Note: the PDK is modified. The flow below ran on IHP SG13G2 with a modified .lib file, in which the cells' delays, pin capacitances and power were randomly rescaled. The results are therefore not those of the original IHP SG13G2. The other PDK files (.lef, .gds, wire RC) are unchanged.

<file path="config.mk">
export PLATFORM = ihp-sg13g2
export DESIGN_NAME = mult_unit
export DESIGN_NICKNAME = d
export VERILOG_FILES = /design/src/rtl/mult_unit.sv
export SDC_FILE = /design/constraint.sdc
export NUM_CORES = 1
export LEC_CHECK = 0
export BUFFER_PORTS_ARGS = -buffer_cell sg13g2_buf_2
export CAP_MARGIN = 20
export CORE_MARGIN = 22
export CORE_UTILIZATION = 45
export DETAILED_ROUTE_END_ITERATION = 16
export GPL_TIMING_DRIVEN = 0
export LIB_FILES = /design/modified/sg13g2_stdcell_typ_1p20V_25C.lib
export REMOVE_ABC_BUFFERS = 1
export SLEW_MARGIN = 20
export SYNTH_ARGS = -nofsm -noshare
export SYNTH_HDL_FRONTEND = slang
export SYNTH_SLANG_ARGS = --single-unit
</file>
<file path="constraint.sdc">
create_clock -name clk -period 4.7 [get_ports clk]
set_input_delay 0.235 -clock clk [delete_from_list [all_inputs] [get_ports clk]]
set_output_delay 0.235 -clock clk [all_outputs]
set_load 0.02 [all_outputs]
</file>
<file path="src/rtl/mult_unit.sv">
// Radix-2 shift-add MULT/MULTU engine producing a 2*WIDTH product into hi/lo.
// Signed operands are reduced to magnitudes on entry and the product is negated on exit.
module mult_unit #(
    parameter int WIDTH = 32
) (
    input  logic             clk,
    input  logic             reset,
    input  logic             start,
    input  logic [WIDTH-1:0] a,
    input  logic [WIDTH-1:0] b,
    input  logic             signmult,
    output logic             busy,
    output logic             done,
    output logic [WIDTH-1:0] hi,
    output logic [WIDTH-1:0] lo
);

    localparam int CW = (WIDTH > 1) ? $clog2(WIDTH) : 1;

    localparam logic [1:0] S_IDLE = 2'd0;
    localparam logic [1:0] S_RUN  = 2'd1;
    localparam logic [1:0] S_FIX  = 2'd2;

    logic [1:0]         state_q, state_d;
    logic [CW-1:0]      count_q, count_d;
    logic [2*WIDTH-1:0] prod_q, prod_d;
    logic [WIDTH-1:0]   mcand_q, mcand_d;
    logic               neg_q, neg_d;
    logic               busy_q, busy_d;
    logic               done_q, done_d;
    logic [WIDTH-1:0]   hi_q, hi_d;
    logic [WIDTH-1:0]   lo_q, lo_d;

    logic               sa, sb;
    logic [WIDTH:0]     sum;

    function automatic logic [WIDTH-1:0] neg_w(input logic [WIDTH-1:0] x);
        return ~x + WIDTH'(1);
    endfunction

    function automatic logic [2*WIDTH-1:0] neg_2w(input logic [2*WIDTH-1:0] x);
        return ~x + (2*WIDTH)'(1);
    endfunction

    // Upper half of prod_q is the running partial sum; lower half is the multiplier being shifted out.
    always_comb begin
        state_d = state_q;
        count_d = count_q;
        prod_d  = prod_q;
        mcand_d = mcand_q;
        neg_d   = neg_q;
        busy_d  = busy_q;
        done_d  = 1'b0;
        hi_d    = hi_q;
        lo_d    = lo_q;
        sa      = signmult & a[WIDTH-1];
        sb      = signmult & b[WIDTH-1];
        sum     = {1'b0, prod_q[2*WIDTH-1:WIDTH]}
                + ({1'b0, mcand_q} & {(WIDTH+1){prod_q[0]}});

        case (state_q)
            S_IDLE: begin
                // The done cycle still counts as busy, so a start there is dropped.
                if (done_q) begin
                    busy_d = 1'b0;
                end else if (start) begin
                    mcand_d = sa ? neg_w(a) : a;
                    prod_d  = {{WIDTH{1'b0}}, (sb ? neg_w(b) : b)};
                    neg_d   = sa ^ sb;
                    count_d = '0;
                    busy_d  = 1'b1;
                    state_d = S_RUN;
                end
            end
            S_RUN: begin
                prod_d  = {sum, prod_q[WIDTH-1:1]};
                count_d = count_q + CW'(1);
                if (count_q == CW'(WIDTH-1)) begin
                    state_d = S_FIX;
                end
            end
            S_FIX: begin
                {hi_d, lo_d} = neg_q ? neg_2w(prod_q) : prod_q;
                done_d       = 1'b1;
                state_d      = S_IDLE;
            end
            default: begin
                state_d = S_IDLE;
            end
        endcase
    end

    always_ff @(posedge clk) begin
        if (reset) begin
            state_q <= S_IDLE;
            count_q <= '0;
            prod_q  <= '0;
            mcand_q <= '0;
            neg_q   <= 1'b0;
            busy_q  <= 1'b0;
            done_q  <= 1'b0;
            hi_q    <= '0;
            lo_q    <= '0;
        end else begin
            state_q <= state_d;
            count_q <= count_d;
            prod_q  <= prod_d;
            mcand_q <= mcand_d;
            neg_q   <= neg_d;
            busy_q  <= busy_d;
            done_q  <= done_d;
            hi_q    <= hi_d;
            lo_q    <= lo_d;
        end
    end

    assign busy = busy_q;
    assign done = done_q;
    assign hi   = hi_q;
    assign lo   = lo_q;

endmodule
</file>
<file path="ihp-sg13g2_excerpts/config.mk">
# Excerpt of ihp-sg13g2/config.mk
# A value set with ?= is a default, which the design's own settings replace.
export DONT_USE_CELLS += \
sg13g2_lgcp_1 \
sg13g2_sighold \
sg13g2_slgcp_1 \
sg13g2_dfrbp_2
export IO_PLACER_V ?= Metal2
export IO_PLACER_H ?= Metal3
export MIN_ROUTING_LAYER    ?= Metal2
export MAX_ROUTING_LAYER    ?= Metal5
</file>
<file path="ihp-sg13g2_excerpts/tech.lef">
# Excerpt of ihp-sg13g2/lef/sg13g2_tech.lef
LAYER Metal1
  TYPE ROUTING ;
  DIRECTION HORIZONTAL ;
  PITCH 0.42 ;
  WIDTH 0.16 ;
END Metal1
LAYER Metal2
  TYPE ROUTING ;
  DIRECTION VERTICAL ;
  PITCH 0.48 ;
  WIDTH 0.20 ;
END Metal2
LAYER Metal3
  TYPE ROUTING ;
  DIRECTION HORIZONTAL ;
  PITCH 0.42 ;
  WIDTH 0.20 ;
END Metal3
LAYER Metal4
  TYPE ROUTING ;
  DIRECTION VERTICAL ;
  PITCH 0.48 ;
  WIDTH 0.20 ;
END Metal4
LAYER Metal5
  TYPE ROUTING ;
  DIRECTION HORIZONTAL ;
  PITCH 0.42 ;
  WIDTH 0.20 ;
END Metal5
# Excerpt of ihp-sg13g2/lef/sg13g2_stdcell.lef
SITE CoreSite
  CLASS CORE ;
  SIZE 0.48 BY 3.78 ;
END CoreSite
</file>
<file path="ihp-sg13g2_excerpts/setRC.tcl">
# Excerpt of ihp-sg13g2/setRC.tcl
# Resistance in kohm and capacitance in pF, per um of wire. Final timing uses extracted values instead.
set_layer_rc -layer Metal2 -resistance 2.53519E-03 -capacitance 1.69121E-04
set_layer_rc -layer Metal3 -resistance 1.54329E-03 -capacitance 1.82832E-04
set_layer_rc -layer Metal4 -resistance 6.31424E-04 -capacitance 1.66454E-04
set_layer_rc -layer Metal5 -resistance 6.84051E-04 -capacitance 8.57431E-05
set_wire_rc -signal -resistance 2.07259E-03 -capacitance 1.73072E-04
set_wire_rc -clock -resistance 2.48603E-03 -capacitance 1.44812E-04
</file>
<file path="ihp-sg13g2_excerpts/modified/cells.lib">
/* modified .lib (not the original values) */
/* An excerpt, not the whole library; the values are the modified ones that the flow read. Cells:
   for some kinds of gate, the type with the most total area after synthesis (run 1). Some cells of
   the worst setup path after synthesis (run 1) are included. Delay tables are given for some arcs
   of that path, cut to the rows and columns near its slews and loads. Where several tables fit an
   arc's edges, the slowest sets its delay; tables that set no delay on this path are left out. The
   other tables are samples, cut to their first index points. Other cells, attributes and tables are
   omitted. */
/* /design/modified/sg13g2_stdcell_typ_1p20V_25C.lib (modified) */
library (sg13g2_stdcell_typ_1p20V_25C) {
  delay_model : table_lookup;
  capacitive_load_unit (1,pf);
  leakage_power_unit : "1pW";
  time_unit : "1ns";
  voltage_unit : "1V";
  nom_voltage : 1.2;
  power_lut_template (POWER_7x7ds1) {
    variable_1 : input_transition_time;
    variable_2 : total_output_net_capacitance;
  }
  lu_table_template (TIMING_DELAY_7x7ds1) {
    variable_1 : input_net_transition;
    variable_2 : total_output_net_capacitance;
  }
  power_lut_template (passive_POWER_7x1ds1) {
    variable_1 : input_transition_time;
  }
  cell (sg13g2_a21oi_1) {
    area : 9.072;
    cell_leakage_power : 131.649;
    pin (Y) {
      direction : "output";
      function : "!((A1*A2)+B1)";
    }
    pin (A1) {
      direction : "input";
      capacitance : 0.00232072;
    }
    pin (A2) {
      direction : "input";
      capacitance : 0.00234811;
    }
    pin (B1) {
      direction : "input";
      capacitance : 0.00221628;
    }
  }
  cell (sg13g2_a221oi_1) {
    area : 14.5152;
    pin (Y) {
      direction : "output";
      function : "!((A1*A2)+(B1*B2)+C1)";
      timing () {
        related_pin : "A1";
        timing_sense : negative_unate;
        timing_type : combinational;
        when : "(A2 * !B1 * !B2 * !C1)";
        cell_fall (TIMING_DELAY_7x7ds1) {
          index_1 ("0.0186, 0.0966, 0.174");
          index_2 ("0.001, 0.0234");
          values ( \
            "0.0723488, 0.213475", \
            "0.123277, 0.272867", \
            "0.157524, 0.32715" \
          );
        }
      }
    }
    pin (A1) {
      direction : "input";
      capacitance : 0.00228424;
    }
    pin (A2) {
      direction : "input";
      capacitance : 0.0023119;
    }
    pin (B1) {
      direction : "input";
      capacitance : 0.00225189;
    }
    pin (B2) {
      direction : "input";
      capacitance : 0.00232585;
    }
    pin (C1) {
      direction : "input";
      capacitance : 0.00219904;
    }
  }
  cell (sg13g2_and2_1) {
    area : 9.072;
    cell_leakage_power : 155.499;
    pin (X) {
      direction : "output";
      function : "(A*B)";
    }
    pin (A) {
      direction : "input";
      capacitance : 0.00200862;
    }
    pin (B) {
      direction : "input";
      capacitance : 0.00200353;
    }
  }
  cell (sg13g2_and2_2) {
    area : 10.8864;
    pin (X) {
      direction : "output";
      function : "(A*B)";
      timing () {
        related_pin : "A";
        timing_sense : positive_unate;
        timing_type : combinational;
        cell_fall (TIMING_DELAY_7x7ds1) {
          index_1 ("0.0186, 0.0966");
          index_2 ("0.001, 0.0468, 0.078");
          values ( \
            "0.072509, 0.139148, 0.175904", \
            "0.112187, 0.179923, 0.216883" \
          );
        }
      }
    }
    pin (A) {
      direction : "input";
      capacitance : 0.00200553;
    }
    pin (B) {
      direction : "input";
      capacitance : 0.00201704;
    }
  }
  cell (sg13g2_buf_1) {
    area : 7.2576;
    cell_leakage_power : 157.753;
    pin (X) {
      direction : "output";
      function : "A";
    }
    pin (A) {
      direction : "input";
      capacitance : 0.00167491;
    }
  }
  cell (sg13g2_buf_4) {
    area : 14.5152;
    pin (X) {
      direction : "output";
      function : "A";
      timing () {
        related_pin : "A";
        timing_sense : positive_unate;
        timing_type : combinational;
        cell_rise (TIMING_DELAY_7x7ds1) {
          index_1 ("0.0186, 0.0966");
          index_2 ("0.001, 0.0936, 0.156");
          values ( \
            "0.111254, 0.229961, 0.299076", \
            "0.176722, 0.297286, 0.366041" \
          );
        }
      }
    }
    pin (A) {
      direction : "input";
      capacitance : 0.00273959;
    }
  }
  cell (sg13g2_dfrbpq_1) {
    area : 48.9888;
    cell_leakage_power : 571.778;
    pin (Q) {
      direction : "output";
      function : "IQ";
      timing () {
        related_pin : "CLK";
        timing_sense : non_unate;
        timing_type : rising_edge;
        cell_fall (TIMING_DELAY_7x7ds1) {
          index_1 ("0.0186, 0.0966");
          index_2 ("0.001, 0.0234, 0.039");
          values ( \
            "0.246856, 0.334589, 0.38997", \
            "0.30703, 0.394965, 0.450565" \
          );
        }
      }
    }
    pin (CLK) {
      direction : "input";
      capacitance : 0.0026312;
      internal_power () {
        rise_power (passive_POWER_7x1ds1) {
          index_1 ("0.0186, 0.0966");
          values ( \
            "0.00662808, 0.0063963" \
          );
        }
      }
    }
    pin (D) {
      direction : "input";
      capacitance : 0.00134864;
    }
    pin (RESET_B) {
      direction : "input";
      capacitance : 0.00483233;
    }
    ff (IQ,IQN) {
      clear : "RESET_B'";
      clocked_on : "CLK";
      next_state : "D";
    }
  }
  cell (sg13g2_inv_1) {
    area : 5.4432;
    cell_leakage_power : 67.4134;
    pin (Y) {
      direction : "output";
      function : "!(A)";
      timing () {
        related_pin : "A";
        timing_sense : negative_unate;
        timing_type : combinational;
        cell_rise (TIMING_DELAY_7x7ds1) {
          index_1 ("0.0186, 0.0966, 0.174");
          index_2 ("0.001, 0.0234");
          values ( \
            "0.0312583, 0.129043", \
            "0.0605468, 0.193616", \
            "0.0751781, 0.244766" \
          );
        }
      }
    }
    pin (A) {
      direction : "input";
      capacitance : 0.00220794;
    }
  }
  cell (sg13g2_nand2_1) {
    area : 7.2576;
    cell_leakage_power : 88.5577;
    pin (Y) {
      direction : "output";
      function : "!(A*B)";
      timing () {
        related_pin : "A";
        timing_sense : negative_unate;
        timing_type : combinational;
        cell_rise (TIMING_DELAY_7x7ds1) {
          index_1 ("0.0186, 0.0966");
          index_2 ("0.001, 0.0234");
          values ( \
            "0.029079, 0.111181", \
            "0.0559432, 0.165777" \
          );
        }
      }
    }
    pin (A) {
      direction : "input";
      capacitance : 0.00268391;
    }
    pin (B) {
      direction : "input";
      capacitance : 0.00276965;
    }
  }
  cell (sg13g2_nor2_1) {
    area : 7.2576;
    cell_leakage_power : 112.776;
    pin (Y) {
      direction : "output";
      function : "!(A+B)";
      internal_power () {
        related_pin : "B";
        rise_power (POWER_7x7ds1) {
          index_1 ("0.0186, 0.0966, 0.174");
          index_2 ("0.001, 0.0234, 0.039");
          values ( \
            "0.00167468, 0.00198792, 0.0019898", \
            "0.00161214, 0.00179802, 0.00182465", \
            "0.00172767, 0.00178143, 0.00179571" \
          );
        }
      }
    }
    pin (A) {
      direction : "input";
      capacitance : 0.00237173;
    }
    pin (B) {
      direction : "input";
      capacitance : 0.00227687;
    }
  }
  cell (sg13g2_nor4_1) {
    area : 10.8864;
    pin (Y) {
      direction : "output";
      function : "!(A+B+C+D)";
      timing () {
        related_pin : "A";
        timing_sense : negative_unate;
        timing_type : combinational;
        cell_rise (TIMING_DELAY_7x7ds1) {
          index_1 ("0.0186, 0.0966");
          index_2 ("0.001, 0.0234");
          values ( \
            "0.140203, 0.462948", \
            "0.170805, 0.494494" \
          );
        }
      }
    }
    pin (A) {
      direction : "input";
      capacitance : 0.00232966;
    }
    pin (B) {
      direction : "input";
      capacitance : 0.00234234;
    }
    pin (C) {
      direction : "input";
      capacitance : 0.00231842;
    }
    pin (D) {
      direction : "input";
      capacitance : 0.00220942;
    }
  }
  cell (sg13g2_o21ai_1) {
    area : 9.072;
    cell_leakage_power : 241.882;
    pin (Y) {
      direction : "output";
      function : "!((A1+A2)*B1)";
      timing () {
        related_pin : "A1";
        timing_sense : negative_unate;
        timing_type : combinational;
        cell_rise (TIMING_DELAY_7x7ds1) {
          index_1 ("0.0186, 0.0966");
          index_2 ("0.001, 0.0234");
          values ( \
            "0.0755309, 0.252699", \
            "0.107744, 0.289316" \
          );
        }
      }
    }
    pin (A1) {
      direction : "input";
      capacitance : 0.0030344;
    }
    pin (A2) {
      direction : "input";
      capacitance : 0.00300654;
    }
    pin (B1) {
      direction : "input";
      capacitance : 0.00288867;
    }
  }
  cell (sg13g2_or2_1) {
    area : 9.072;
    cell_leakage_power : 156.257;
    pin (X) {
      direction : "output";
      function : "(A+B)";
      timing () {
        related_pin : "A";
        timing_sense : positive_unate;
        timing_type : combinational;
        cell_rise (TIMING_DELAY_7x7ds1) {
          index_1 ("0.0186, 0.0966");
          index_2 ("0.001, 0.0234");
          values ( \
            "0.0484754, 0.105213", \
            "0.0804361, 0.137624" \
          );
        }
      }
    }
    pin (A) {
      direction : "input";
      capacitance : 0.00165406;
    }
    pin (B) {
      direction : "input";
      capacitance : 0.00153907;
    }
  }
  cell (sg13g2_tiehi) {
    area : 7.2576;
    cell_leakage_power : 72.002;
    pin (L_HI) {
      direction : "output";
      function : "1";
    }
  }
  cell (sg13g2_xnor2_1) {
    area : 14.5152;
    cell_leakage_power : 288.255;
    pin (Y) {
      direction : "output";
      function : "!(A^B)";
      timing () {
        related_pin : "B";
        timing_sense : positive_unate;
        timing_type : combinational;
        when : "A";
        cell_rise (TIMING_DELAY_7x7ds1) {
          index_1 ("0.0966, 0.174");
          index_2 ("0.001, 0.0234, 0.039");
          values ( \
            "0.110364, 0.185528, 0.233055", \
            "0.133847, 0.209994, 0.257749" \
          );
        }
      }
      internal_power () {
        related_pin : "B";
        rise_power (POWER_7x7ds1) {
          index_1 ("0.0186, 0.0966, 0.174");
          index_2 ("0.001, 0.0234");
          values ( \
            "0.00851149, 0.00847611", \
            "0.00815069, 0.00831938", \
            "0.00815666, 0.00833429" \
          );
        }
      }
    }
    pin (A) {
      direction : "input";
      capacitance : 0.00449743;
    }
    pin (B) {
      direction : "input";
      capacitance : 0.00407065;
    }
  }
}
</file>
Results with the modified .lib:
# After elaboration in Yosys (flattened, before gate mapping)
# Cells that the tools add are included.
# classes
n_reduce_logical	7
addsub	5
n_eq_ne	6
n_bitwise	8
muxes	16
# op_table
cell	n
$mux W64	3
$pmux W64 S2	1
$add A32 B1 Y32 const B	2
$add A64 B1 Y64 const B	1
$mux W32	2
$not A32 Y32	2
$not A64 Y64	1
$add A32 B33 Y33	1
$and A32 B33 Y33	1
$mux W5	2
$pmux W5 S2	1
$reduce_and A3 Y1	3
$mux W2	3
$ne A2 B2 Y1 const B	3
$add A5 B1 Y5 const B	1
$eq A5 B5 Y1 const B	1
$pmux W2 S2	1
$reduce_bool A2 Y1	2
$mux W1	3
$and A1 B1 Y1	2
$eq A2 B1 Y1 const B	1
$eq A2 B2 Y1 const B	1
$logic_not A2 Y1	1
$reduce_and A2 Y1	1
2 further kinds	2
# word_totals
inputBits	68
output_inout_bits	66
reg_bits	170

# Depth between registers and ports, before layout
# Gate-level depths: netlist (run 1).
# logic_depth
depth_word	6
mapped_depth	15
ltp_nobuf	10

# Least setup slack after synthesis (run 1)
# OpenSTA, ideal clock, no wires.
# synth_timing
path_kind	reg-to-reg
from	register prod_q[32]
to	register prod_q[56]
slack_ps	2338
path_stages_with_launch	14
path_buffers	3
arrival_ps	2151
setup_ps	211
t_required_ps	4489
cell_sequence	dfrbpq_1 -> buf_4 -> and2_2 -> a221oi_1 -> buf_2 -> nor4_1 -> a221oi_1 -> nor3_1 -> o21ai_1 -> buf_4 -> a221oi_1 -> nor4_1 -> xnor2_1 -> o21ai_1
# synth_via
elab_chain_cells	2
# synth_rtl
item	line_no	text
start, declared	26	logic [2*WIDTH-1:0] prod_q, prod_d;
start signal, assigned	107	prod_q <= prod_d;
$add A32 B33 Y33	59	+ ({1'b0, mcand_q} & {(WIDTH+1){prod_q[0]}});
$pmux W64 S2	61	case (state_q)
# No other way between the ends.
# A chain may end at the register's enable or synchronous reset.

# Final worst setup path (run 1)
# layout_timing
from	register prod_q[0]
to	register hi_q[31], in the netlist hi[31]
# layout_via
elab_chain_cells	3
# layout_rtl
item	line_no	text
$not A64 Y64	42	return ~x + (2*WIDTH)'(1);
$add A64 B1 Y64	42	
$mux W64	83	{hi_d, lo_d} = neg_q ? neg_2w(prod_q) : prod_q;
end signal, assigned	112	hi_q <= hi_d;
end, declared	31	logic [WIDTH-1:0] hi_q, hi_d;
# No other way between the ends.

# The excerpt's cells in the synthesized netlist (run 1)
# synth_cell_usage
cell	n	total_area_um2
dfrbpq_1	170	8328.1
xnor2_1	128	1857.9
nor2_1	222	1611.2
o21ai_1	147	1333.6
nand2_1	179	1299.1
buf_1	163	1183.0
a21oi_1	94	852.8
inv_1	63	342.9
or2_1	34	308.4
a221oi_1	21	304.8
nor4_1	23	250.4
and2_1	26	235.9
buf_4	11	159.7
and2_2	1	10.9
tiehi	1	7.3
other types (21)	405	4551.6
total	1688	22637.5

# Worst setup path after synthesis (run 1), arc by arc
# OpenSTA, ideal clock, no wires.
# synth_launch
path_kind	reg-to-reg
launch_clock_arrival_ns	0.0000
# synth_path_arcs
cell	pins	edge_in_out	in_slew_ns	fanout	load_cap_pF	cell_delay_ns	t_out_ns
dfrbpq_1	CLK to Q	rise to fall	0.0000	1	0.0026	0.2389	0.2389
buf_4	A to X	fall to fall	0.0306	6	0.0174	0.1250	0.3639
and2_2	A to X	fall to fall	0.0451	3	0.0084	0.0969	0.4608
a221oi_1	B2 to Y	fall to rise	0.0311	1	0.0020	0.1701	0.6309
buf_2	A to X	rise to rise	0.1348	7	0.0172	0.2056	0.8364
nor4_1	C to Y	rise to fall	0.0793	1	0.0023	0.0680	0.9045
a221oi_1	B2 to Y	fall to rise	0.0616	3	0.0085	0.2688	1.1732
nor3_1	B to Y	rise to fall	0.2480	3	0.0083	0.1390	1.3122
o21ai_1	A1 to Y	fall to rise	0.0962	1	0.0029	0.1226	1.4348
buf_4	A to X	rise to rise	0.0802	7	0.0187	0.1858	1.6206
a221oi_1	A1 to Y	rise to fall	0.0600	1	0.0024	0.1082	1.7288
nor4_1	A to Y	fall to rise	0.0960	1	0.0041	0.2152	1.9440
xnor2_1	B to Y	rise to rise	0.1618	1	0.0032	0.1375	2.0815
o21ai_1	A2 to Y	rise to fall	0.0884	1	0.0014	0.0698	2.1514
# synth_path_end
arrival_ns	2.1514
t_required_ns	4.4894
slack_ns	2.3381

Results with the modified .lib:
==> impl_metrics.py, run 1 <==
metrics = {
    "status": {
        "run_status": "complete, but fails checks",
        "failed_checks": "max-fanout violations",
    },
    "routing": {
        "metal3_length_um": 25500,
        "wl_metal4_um": 2420,
        "postRouteWirelength_um": 55000,
        "detail_route.vias_per_cell": 6.04,
        "remaining_drc_errors": 0,
        "detailroute.via_count": 12300,
        "route.layer.metal2.wl_um": 27100,
        "wl_per_cell_um": 27.0,
        "drt_iter0_drcs": 789,
        "detail-route-antenna-nets": 0,
        "detail_route.first_pass.iterations": 5,
    },
    "critical_path": {
        "worst-endpoint-arrival_ns": 4.51,
        "crit_path_end_kind": "flip-flop",
        "reg2reg_setup_slack_ns": 0.53,
        "crit_path_start_kind": "flip-flop",
        "worstReg2RegStart": "prod_q[0]",
        "timing.critical_path.from": "prod_q[0]",
        "crit_path_max_fanout": 8,
        "worst_ep_required_time_ns": 5.04,
        "crit_type": "flip-flop to flip-flop",
    },
    "sta": {
        "worst_pin_slew_ns": 0.944,
        "final_max_slew_viol_count": 0,
        "final_report_hold_violation_count": 0,
        "max_freq_mhz": 240,
        "fin_crit_period_ns": 4.17,
        "relSlewSlack_pct": 62.4,
        "final.setup_skew_ns": 0.00951,
        "grt_setup_unrepaired": "no",
        "max_fanout_violation_count": 1,
        "fin_crit_sh_pct": 88.7,
        "setup_violators_final": 0,
    },
    "floorplanning": {
        "design.die.area_mm2": 0.0720,
        "core_area_mm2": 0.0500,
        "num_rows": 59,
        "floorplan.initialDensity_pct": 45.3,
        "boundaryPins": 134,
        "dieHeight_um": 268,
        "fp.dieW_um": 268,
        "tapCellCount": 0,
    },
    "yosys": {
        "post_synth_most_frequent_cells": "nor2_1, nand2_1, dfrbpq_1, buf_1, o21ai_1",
        "netlist_top_cells_area": "dfrbpq_1, xnor2_1, nor2_1, o21ai_1, nand2_1",
        "synth_mux_area_share_pct": 0,
        "post_synth.cell_area_avg_um2": 13.4,
        "largest_family_of_logic_cells_by_synthesized_area": "simple AND/OR/NAND/NOR gates",
        "synth-warning-count": 1,
        "post_synthesis_register_bit_count": 170,
        "synthSimpleGateAreaFrac_pct": 27.2,
        "most_area_hungry_cell_type_in_the_yosys_netlist": "dfrbpq_1",
        "synthXorXnorAreaFrac_pct": 11.6,
        "most_frequent_cell_after_synthesis": "nor2_1",
        "synth_compound_area_share_pct": 15.9,
        "netlist-cell-type-count": 36,
        "post_synth_inst_count": 1688,
        "synth_top_area_share_pct": 36.8,
        "yosysSeqAreaShare_pct": 36.8,
        "netlist_area_mm2": 0.0226,
        "synth_flop_cell": "dfrbpq_1",
    },
    "layout": {
        "regArea_mm2": 0.00833,
        "multiInputGateArea_mm2": 0.0124,
        "drive_above_1_share_pct": 10.1,
        "layout.nets": 2095,
        "finalInstanceArea_mm2": 0.0267,
        "antenna_cells": 0,
        "fillers": 2928,
        "syn2layout_area_growth_pct": 17.9,
    },
    "grt": {
        "grt-ovfl-total": 0,
        "first_pass_grt_wire_length_um": 84300,
        "grt_pass1_vias": 12300,
        "track_usage_pct": 9.95,
        "antenna_violations_before_repair": 0,
        "grt_max_degree": 17,
    },
    "worst_hold_path": {
        "worst_hold_path_type": "primary input to flip-flop",
        "hp-start": "a[25]",
    },
    "cts": {
        "tritoncts_clock_tree": "built",
        "cts-resized-gates": 0,
        "clkLatencyLatePin_ns": 0.57,
        "clk_root_buffer_cell": "buf_8",
        "postCtsSetupBuffers": 0,
        "number_of_hold_repair_buffers_added_at_the_cts_stage": 23,
        "clock_tree.buffer_depth": 3,
        "cts-htree-levels": 5,
        "numCtsBuffers": 49,
        "cts.sinks": 170,
        "clkTransAtPathRegs_ns": 0.04,
    },
    "run": {
        "drv_cap": 0,
    },
    "placed_design": {
        "post_dp_cell_area_mm2": 0.0246,
        "io_buffer_count": 133,
        "dp_hpwl_um": 43700,
        "finalWeightedCongestion": 0.521,
    },
    "power": {
        "ir_worst_vdd_v": 0.00312,
        "total_leakage_power_nw": 1990,
        "powerDensity_mw_per_mm2": 112,
        "overall_power_after_layout_mw": 3.00,
    },
}
-- sequential cells by signal, indices dropped and copies added, names as in the netlist --
name / cells
count_q: 5
state_q: 2
done: 1
busy: 1
lo: 32
mcand_q: 32
hi: 32
neg_q: 1
prod_q: 64
-- cells in the final DEF (no fill, tap or decap), drive strengths merged, types with 29 or more instances in the layout --
| cell | n |
|---|---|
| buf | 350 |
| nor2 | 223 |
| nand2 | 179 |
| dfrbpq | 170 |
| tiehi | 170 |
| o21ai | 147 |
| xnor2 | 128 |
| nor3 | 108 |
| a21oi | 95 |
| a22oi | 68 |
| inv | 64 |
| xor2 | 53 |
| or2 | 34 |
| nor4 | 29 |
-- worst max-delay path, cell delays in order (launching register included) --
cell	delay, ns
dfrbpq_1	0.28
buf_1	0.23
buf_1	0.30
buf_1	0.29
or4_1	0.24
or4_1	0.22
nor3_1	0.77
nand4_1	0.67
nor4_2	0.28
nand3_1	0.24
o21ai_1	0.20
xor2_1	0.11
o21ai_1	0.11
-- worst paths after layout --
path,cells past startpoint,end
hold / removal,3,mcand_q[25]
setup reg to reg,12,hi[31]
setup / recovery,12,hi[31]
hold reg to reg,2,hi[31]
-- metal layers --
layer	global-route usage (%)	share of wire [%]
Metal5	0	0.045
Metal4	0.150	4.4
Metal3	16.7	46
Metal2	23.7	49
-- kinds of logic (layout without fill, tap and decap cells) --
kind of cell           count (synthesis)  count (layout)
buffers and inverters                260             438
AND/OR/NAND/NOR                      717             717
other                                  1             170
AO/OA/AOI/OAI                        359             359
flip-flops                           170             170
XOR/XNOR                             181             181
-- power by group --
group	internal, mW	total (mW)	switching [mW]
Combinational	0.196	0.528	0.331
Sequential	1.25	1.33	0.0803
Clock	0.685	1.14	0.450
-- stage by stage --
stage,utilization (%),instances,TNS (ns),worst slack [ns],hold WS (ns)
final,53.4,2035,0,0.531,0.0261
after global routing,53.4,2035,0,0.135,0.00391
after CTS,53.4,2034,0,0.510,0.00151
after detailed placement,49.3,1952,0,0.560,0.425
after global placement,47.0,1794,-16.44,-0.998,0.419
after floorplan,-,1661,0,1.26,0.318
-- layout make-up --
class / count / share of cell area, %
Clock buffer: 59 / 6.18
Inverter: 64 / 1.31
Multi-Input combinational cell: 1257 / 46.4
Sequential cell: 170 / 31.2
Tie cell: 170 / 4.62
Timing Repair Buffer: 315 / 10.3
Power figures use the tool's default switching activity.
==> inputs of run 2 (changes only) <==
- CORE_ASPECT_RATIO: default -> 2
- PLACE_DENSITY_LB_ADDON: default -> 0.05
Results with the modified .lib:
==> impl_metrics.py, run 2 (same netlist as run 1, synthesis figures left out) <==
metrics = {
    "critical_path": {
        "crit_type": "flip-flop to flip-flop",
        "reg2reg_setup_slack_ns": 0.44,
        "crit_path_end_kind": "flip-flop",
        "crit_path_start_kind": "flip-flop",
        "worstReg2RegStart": "prod_q[0]",
        "rr_endpoint": "prod_q[63]",
        "crit_path_max_fanout": 8,
        "worst-r2r-cell-count": 15,
        "worst_ep_required_time_ns": 4.93,
        "worst-endpoint-arrival_ns": 4.49,
    },
    "status": {
        "run_status": "complete, but fails checks",
        "failed_checks": "max-fanout violations",
    },
    "floorplanning": {
        "design.die.area_mm2": 0.0732,
        "core_area_mm2": 0.0497,
        "fp.dieW_um": 203,
        "boundaryPins": 134,
        "floorplan.initialDensity_pct": 45.6,
        "dieHeight_um": 361,
        "tapCellCount": 0,
        "num_rows": 83,
    },
    "layout": {
        "fillers": 2931,
        "drive_above_1_share_pct": 10.3,
        "regMostFlops": "prod_q",
        "antenna_cells": 0,
        "layout.cells.most_common": "nor2_1",
        "regArea_mm2": 0.00833,
        "syn2layout_area_growth_pct": 19.4,
        "layout.nets": 2072,
        "final-instance-count-excl-fill": 2012,
        "multiInputGateArea_mm2": 0.0124,
        "number_of_flip_flops_under_the_largest_register_name": 64,
        "layout_common_cells": "nor2_1, nand2_1, dfrbpq_1, tiehi, buf_1",
    },
    "power": {
        "ir_worst_vdd_v": 0.00227,
        "pwr-share-comb_pct": 15.7,
        "netSwitchingFraction_pct": 28.2,
        "total_leakage_power_nw": 1940,
        "internal_power_consumption_mw": 2.44,
        "powerDensity_mw_per_mm2": 126,
        "clock_power_share_pct": 44.9,
        "power.net_switching_mw": 0.960,
        "sequential_share_of_power_pct": 39.4,
    },
    "cts": {
        "number_of_hold_repair_buffers_added_at_the_cts_stage": 0,
        "cts.sinks": 170,
        "numCtsBuffers": 49,
        "clkLatencyLatePin_ns": 0.47,
        "clk_root_buffer_cell": "buf_16",
        "tritoncts_clock_tree": "built",
        "clock_tree.buffer_depth": 3,
        "cts-htree-levels": 5,
        "clkTransAtPathRegs_ns": 0.04,
    },
    "grt": {
        "first_pass_grt_wire_length_um": 89600,
        "grt_pass1_vias": 12100,
        "antenna_violations_before_repair": 0,
        "track_usage_pct": 10.9,
        "grt_max_degree": 17,
        "grt-ovfl-total": 0,
    },
    "worst_hold_path": {
        "hold_depth": 3,
        "hp-start": "start",
        "worst_hold_path_type": "primary input to flip-flop",
        "hold_path_end": "busy",
    },
    "sta": {
        "hold_ws_ns": 0.0574,
        "max_freq_mhz": 235,
        "setup_violators_final": 0,
        "relSlewSlack_pct": 69.1,
        "final_report_hold_violation_count": 0,
        "grt_setup_unrepaired": "no",
        "final.setup_skew_ns": 0.0202,
        "fin_crit_sh_pct": 90.6,
        "worst_pin_slew_ns": 0.775,
        "max_fanout_violation_count": 1,
        "fin_crit_period_ns": 4.26,
        "final_max_slew_viol_count": 0,
    },
    "routing": {
        "detail_route.vias_per_cell": 6.17,
        "detailroute.via_count": 12400,
        "detail-route-antenna-nets": 0,
        "detail_route.first_pass.iterations": 5,
        "drt_iter0_drcs": 955,
        "remaining_drc_errors": 0,
        "wl_per_cell_um": 30.0,
        "postRouteWirelength_um": 60300,
    },
    "placed_design": {
        "placedCellCount": 1952,
        "dp_hpwl_um": 48800,
        "finalWeightedCongestion": 0.539,
        "io_buffer_count": 133,
    },
    "run": {
        "drv_cap": 0,
    },
}
run 2: layout make-up:
class                           instances  share of cell area (%)
Timing Repair Buffer                  292                    8.74
Clock buffer                           59                    8.76
Multi-Input combinational cell       1257                    45.8
Sequential cell                       170                    30.8
Inverter                               64                    1.30
Tie cell                              170                    4.57
run 2: worst max-delay path, cell delays in order, from the launching register on:
cell and delay, ns:
dfrbpq_1 0.40, buf_1 0.28, buf_1 0.29, buf_2 0.29
inv_2 0.06, buf_1 0.20, buf_1 0.34, buf_1 0.33
nor4_2 0.33, nand3_1 0.18, nand2_1 0.20, a21o_1 0.30
a221oi_1 0.31, o21ai_1 0.25, a21oi_1 0.16, nor3_1 0.12
run 2: how the worst max path moves through the flow:
stage              start    endpoint  slack (ns)  cells past startpoint
3_3_place_gp       reset  prod_q[34]       -1.13                      8
2_1_floorplan  prod_q[0]  prod_q[57]        1.26                      9
6_report       prod_q[0]  prod_q[63]        0.44                     15
5_1_grt        prod_q[0]  prod_q[63]        0.02                     15
4_1_cts        prod_q[0]  prod_q[63]        0.23                     15
3_5_place_dp       reset  prod_q[18]        0.05                     14
run 2: stage by stage:
step | util, % | worst slack [ns] | setup TNS, ns | power [mW] | area, µm²
after floorplan | - | 1.26 | 0 | 1.64 | 22300
after global placement | 47.3 | -1.13 | -31.23 | 1.85 | 23500
after detailed placement | 49.6 | 0.0545 | 0 | 1.88 | 24600
after CTS | 54.4 | 0.230 | 0 | 3.41 | 27000
after global routing | 54.4 | 0.0239 | 0 | 3.55 | 27000
final | 54.4 | 0.443 | 0 | 3.40 | 27000
run 2: metal layers:
layer / up-vias / GRT usage [%] / wire length, µm
Metal4: 4 / 1.73 / 4360
Metal3: 449 / 14.6 / 23100
Metal5: - / 0 / 15
Metal1: 6249 / - / -
Metal2: 5707 / 29.3 / 32800
run 2: timing repair:
item                                    CTS  global route
setup buffers                             0             1
gates resized for setup                   0             1
endpoints found under the setup margin    0             5
run 2: power groups by stage:
stage	clock network [mW]	registers, mW	logic, mW
after CTS	1.54	1.34	0.529
after global placement	0	1.38	0.469
after global routing	1.60	1.35	0.598
after floorplan	0	1.33	0.310
after detailed placement	0	1.35	0.525
final	1.53	1.34	0.533
==> inputs of run 3 (changes only) <==
- RECOVER_POWER: default -> 25
Results with the modified .lib:
==> impl_metrics.py, run 3 (same netlist as run 1, synthesis figures left out) <==
metrics = {
    "status": {
        "run_status": "complete, but fails checks",
        "failed_checks": "max-fanout violations",
    },
    "routing": {
        "wl_per_cell_um": 30.0,
        "detail_route.vias_per_cell": 6.19,
        "drt_iter0_drcs": 962,
        "remaining_drc_errors": 0,
        "detail-route-antenna-nets": 0,
        "postRouteWirelength_um": 60400,
        "detailroute.via_count": 12500,
        "detail_route.first_pass.iterations": 5,
    },
    "grt": {
        "antenna_violations_before_repair": 0,
        "track_usage_pct": 10.9,
        "first_pass_grt_wire_length_um": 89600,
        "grt_pass1_vias": 12100,
        "grt_max_degree": 17,
        "grt-ovfl-total": 0,
    },
    "power": {
        "ir_worst_vdd_v": 0.00226,
        "overall_power_after_layout_mw": 3.40,
        "total_leakage_power_nw": 1940,
        "powerDensity_mw_per_mm2": 126,
    },
    "worst_hold_path": {
        "worst_hold_path_type": "primary input to flip-flop",
    },
    "layout": {
        "layout.nets": 2072,
        "fillers": 2947,
        "regMostFlops": "prod_q",
        "syn2layout_area_growth_pct": 18.9,
        "number_of_flip_flops_under_the_largest_register_name": 64,
        "finalInstanceArea_mm2": 0.0269,
        "layout_common_cells": "nor2_1, buf_1, nand2_1",
        "drive_above_1_share_pct": 7.36,
        "post-route-util_pct": 54.2,
        "layout.cells.most_common": "nor2_1",
        "antenna_cells": 0,
    },
    "cts": {
        "number_of_hold_repair_buffers_added_at_the_cts_stage": 0,
        "clk_root_buffer_cell": "buf_16",
        "clkTransAtPathRegs_ns": 0.04,
        "numCtsBuffers": 49,
        "tritoncts_clock_tree": "built",
        "clkLatencyLatePin_ns": 0.47,
        "cts.sinks": 170,
        "cts-htree-levels": 5,
        "clock_tree.buffer_depth": 3,
    },
    "floorplanning": {
        "dieHeight_um": 361,
        "core_area_mm2": 0.0497,
        "fp.dieW_um": 203,
        "num_rows": 83,
        "floorplan.initialDensity_pct": 45.6,
        "design.die.area_mm2": 0.0732,
        "boundaryPins": 134,
        "tapCellCount": 0,
    },
    "sta": {
        "fin_crit_sh_pct": 90.9,
        "final.setup_skew_ns": 0.0181,
        "max_freq_mhz": 234,
        "final_report_hold_violation_count": 0,
        "hold_ws_ns": 0.0592,
        "worst_pin_slew_ns": 0.752,
        "final_critical_path_setup_slack_ns": 0.427,
        "setup_violators_final": 0,
        "fin_crit_period_ns": 4.27,
        "grt_setup_unrepaired": "no",
        "relSlewSlack_pct": 70.0,
        "final_max_slew_viol_count": 0,
        "max_fanout_violation_count": 1,
    },
    "critical_path": {
        "crit_path_start_kind": "flip-flop",
        "crit_path_max_fanout": 8,
        "worst-endpoint-arrival_ns": 4.50,
        "crit_type": "flip-flop to flip-flop",
        "worst_ep_required_time_ns": 4.93,
        "crit_path_end_kind": "flip-flop",
    },
    "placed_design": {
        "finalWeightedCongestion": 0.539,
        "place_worst_setup_slack_ns": 0.0545,
        "io_buffer_count": 133,
        "dp_hpwl_um": 48800,
        "post_dp_cell_area_mm2": 0.0246,
    },
    "run": {
        "drv_cap": 0,
    },
}
-- run 3: cell count changes in the layout (fill, tap and decap cells not counted) --
| cell | delta |
|---|---|
| buf_1 | +59 |
| buf_2 | -59 |
-- run 3: cell type report --
class / count / area, µm² / area share [%]
flip-flops and latches: 170 / 8330 / 30.9
inverters: 64 / 350 / 1.30
repair buffers: 292 / 2260 / 8.38
tie cells: 170 / 1230 / 4.58
clock buffers: 59 / 2370 / 8.80
multi-input cells: 1257 / 12400 / 46.0
-- run 3: final timing paths --
check                 start          to  slack, ns  depth (start not counted)
setup / recovery  prod_q[0]  prod_q[63]       0.43                         15
hold / removal        start        busy       0.06                          3
setup reg to reg  prod_q[0]  prod_q[63]       0.43                         15
hold reg to reg        busy        busy       0.44                          2
-- run 3: metal layers --
layer | vias to the layer above | global-route usage (%) | wire, µm
Metal1 | 6251 | - | -
Metal2 | 5741 | 29.3 | 32200
Metal3 | 461 | 14.6 | 23200
Metal4 | 8 | 1.73 | 4900
Metal5 | - | 0 | 21
-- run 3: what timing repair did --
action                                  CTS  global route
gates resized for setup                   0             1
endpoints found under the setup margin    0             5
setup buffers                             0             1
-- run 3: critical path, stage by stage (launching register included) --
cell      delay, ns
dfrbpq_1       0.40
buf_1          0.28
buf_1          0.30
buf_2          0.30
inv_2          0.06
buf_1          0.20
buf_1          0.34
buf_1          0.33
nor4_2         0.34
nand3_1        0.18
nand2_1        0.19
a21o_1         0.28
a221oi_1       0.30
o21ai_1        0.26
a21oi_1        0.16
nor3_1         0.11
-- run 3: stage by stage --
stage | TNS, ns | cells
after floorplan | 0 | 1661
after global placement | -31.23 | 1794
after detailed placement | 0 | 1952
after CTS | 0 | 2011
after global routing | 0 | 2012
final | 0 | 2012
-- run 3: report_power, final --
group | internal [mW] | switching (mW)
sequential | 1.25 | 0.0881
combinational | 0.190 | 0.342
clock | 0.997 | 0.528
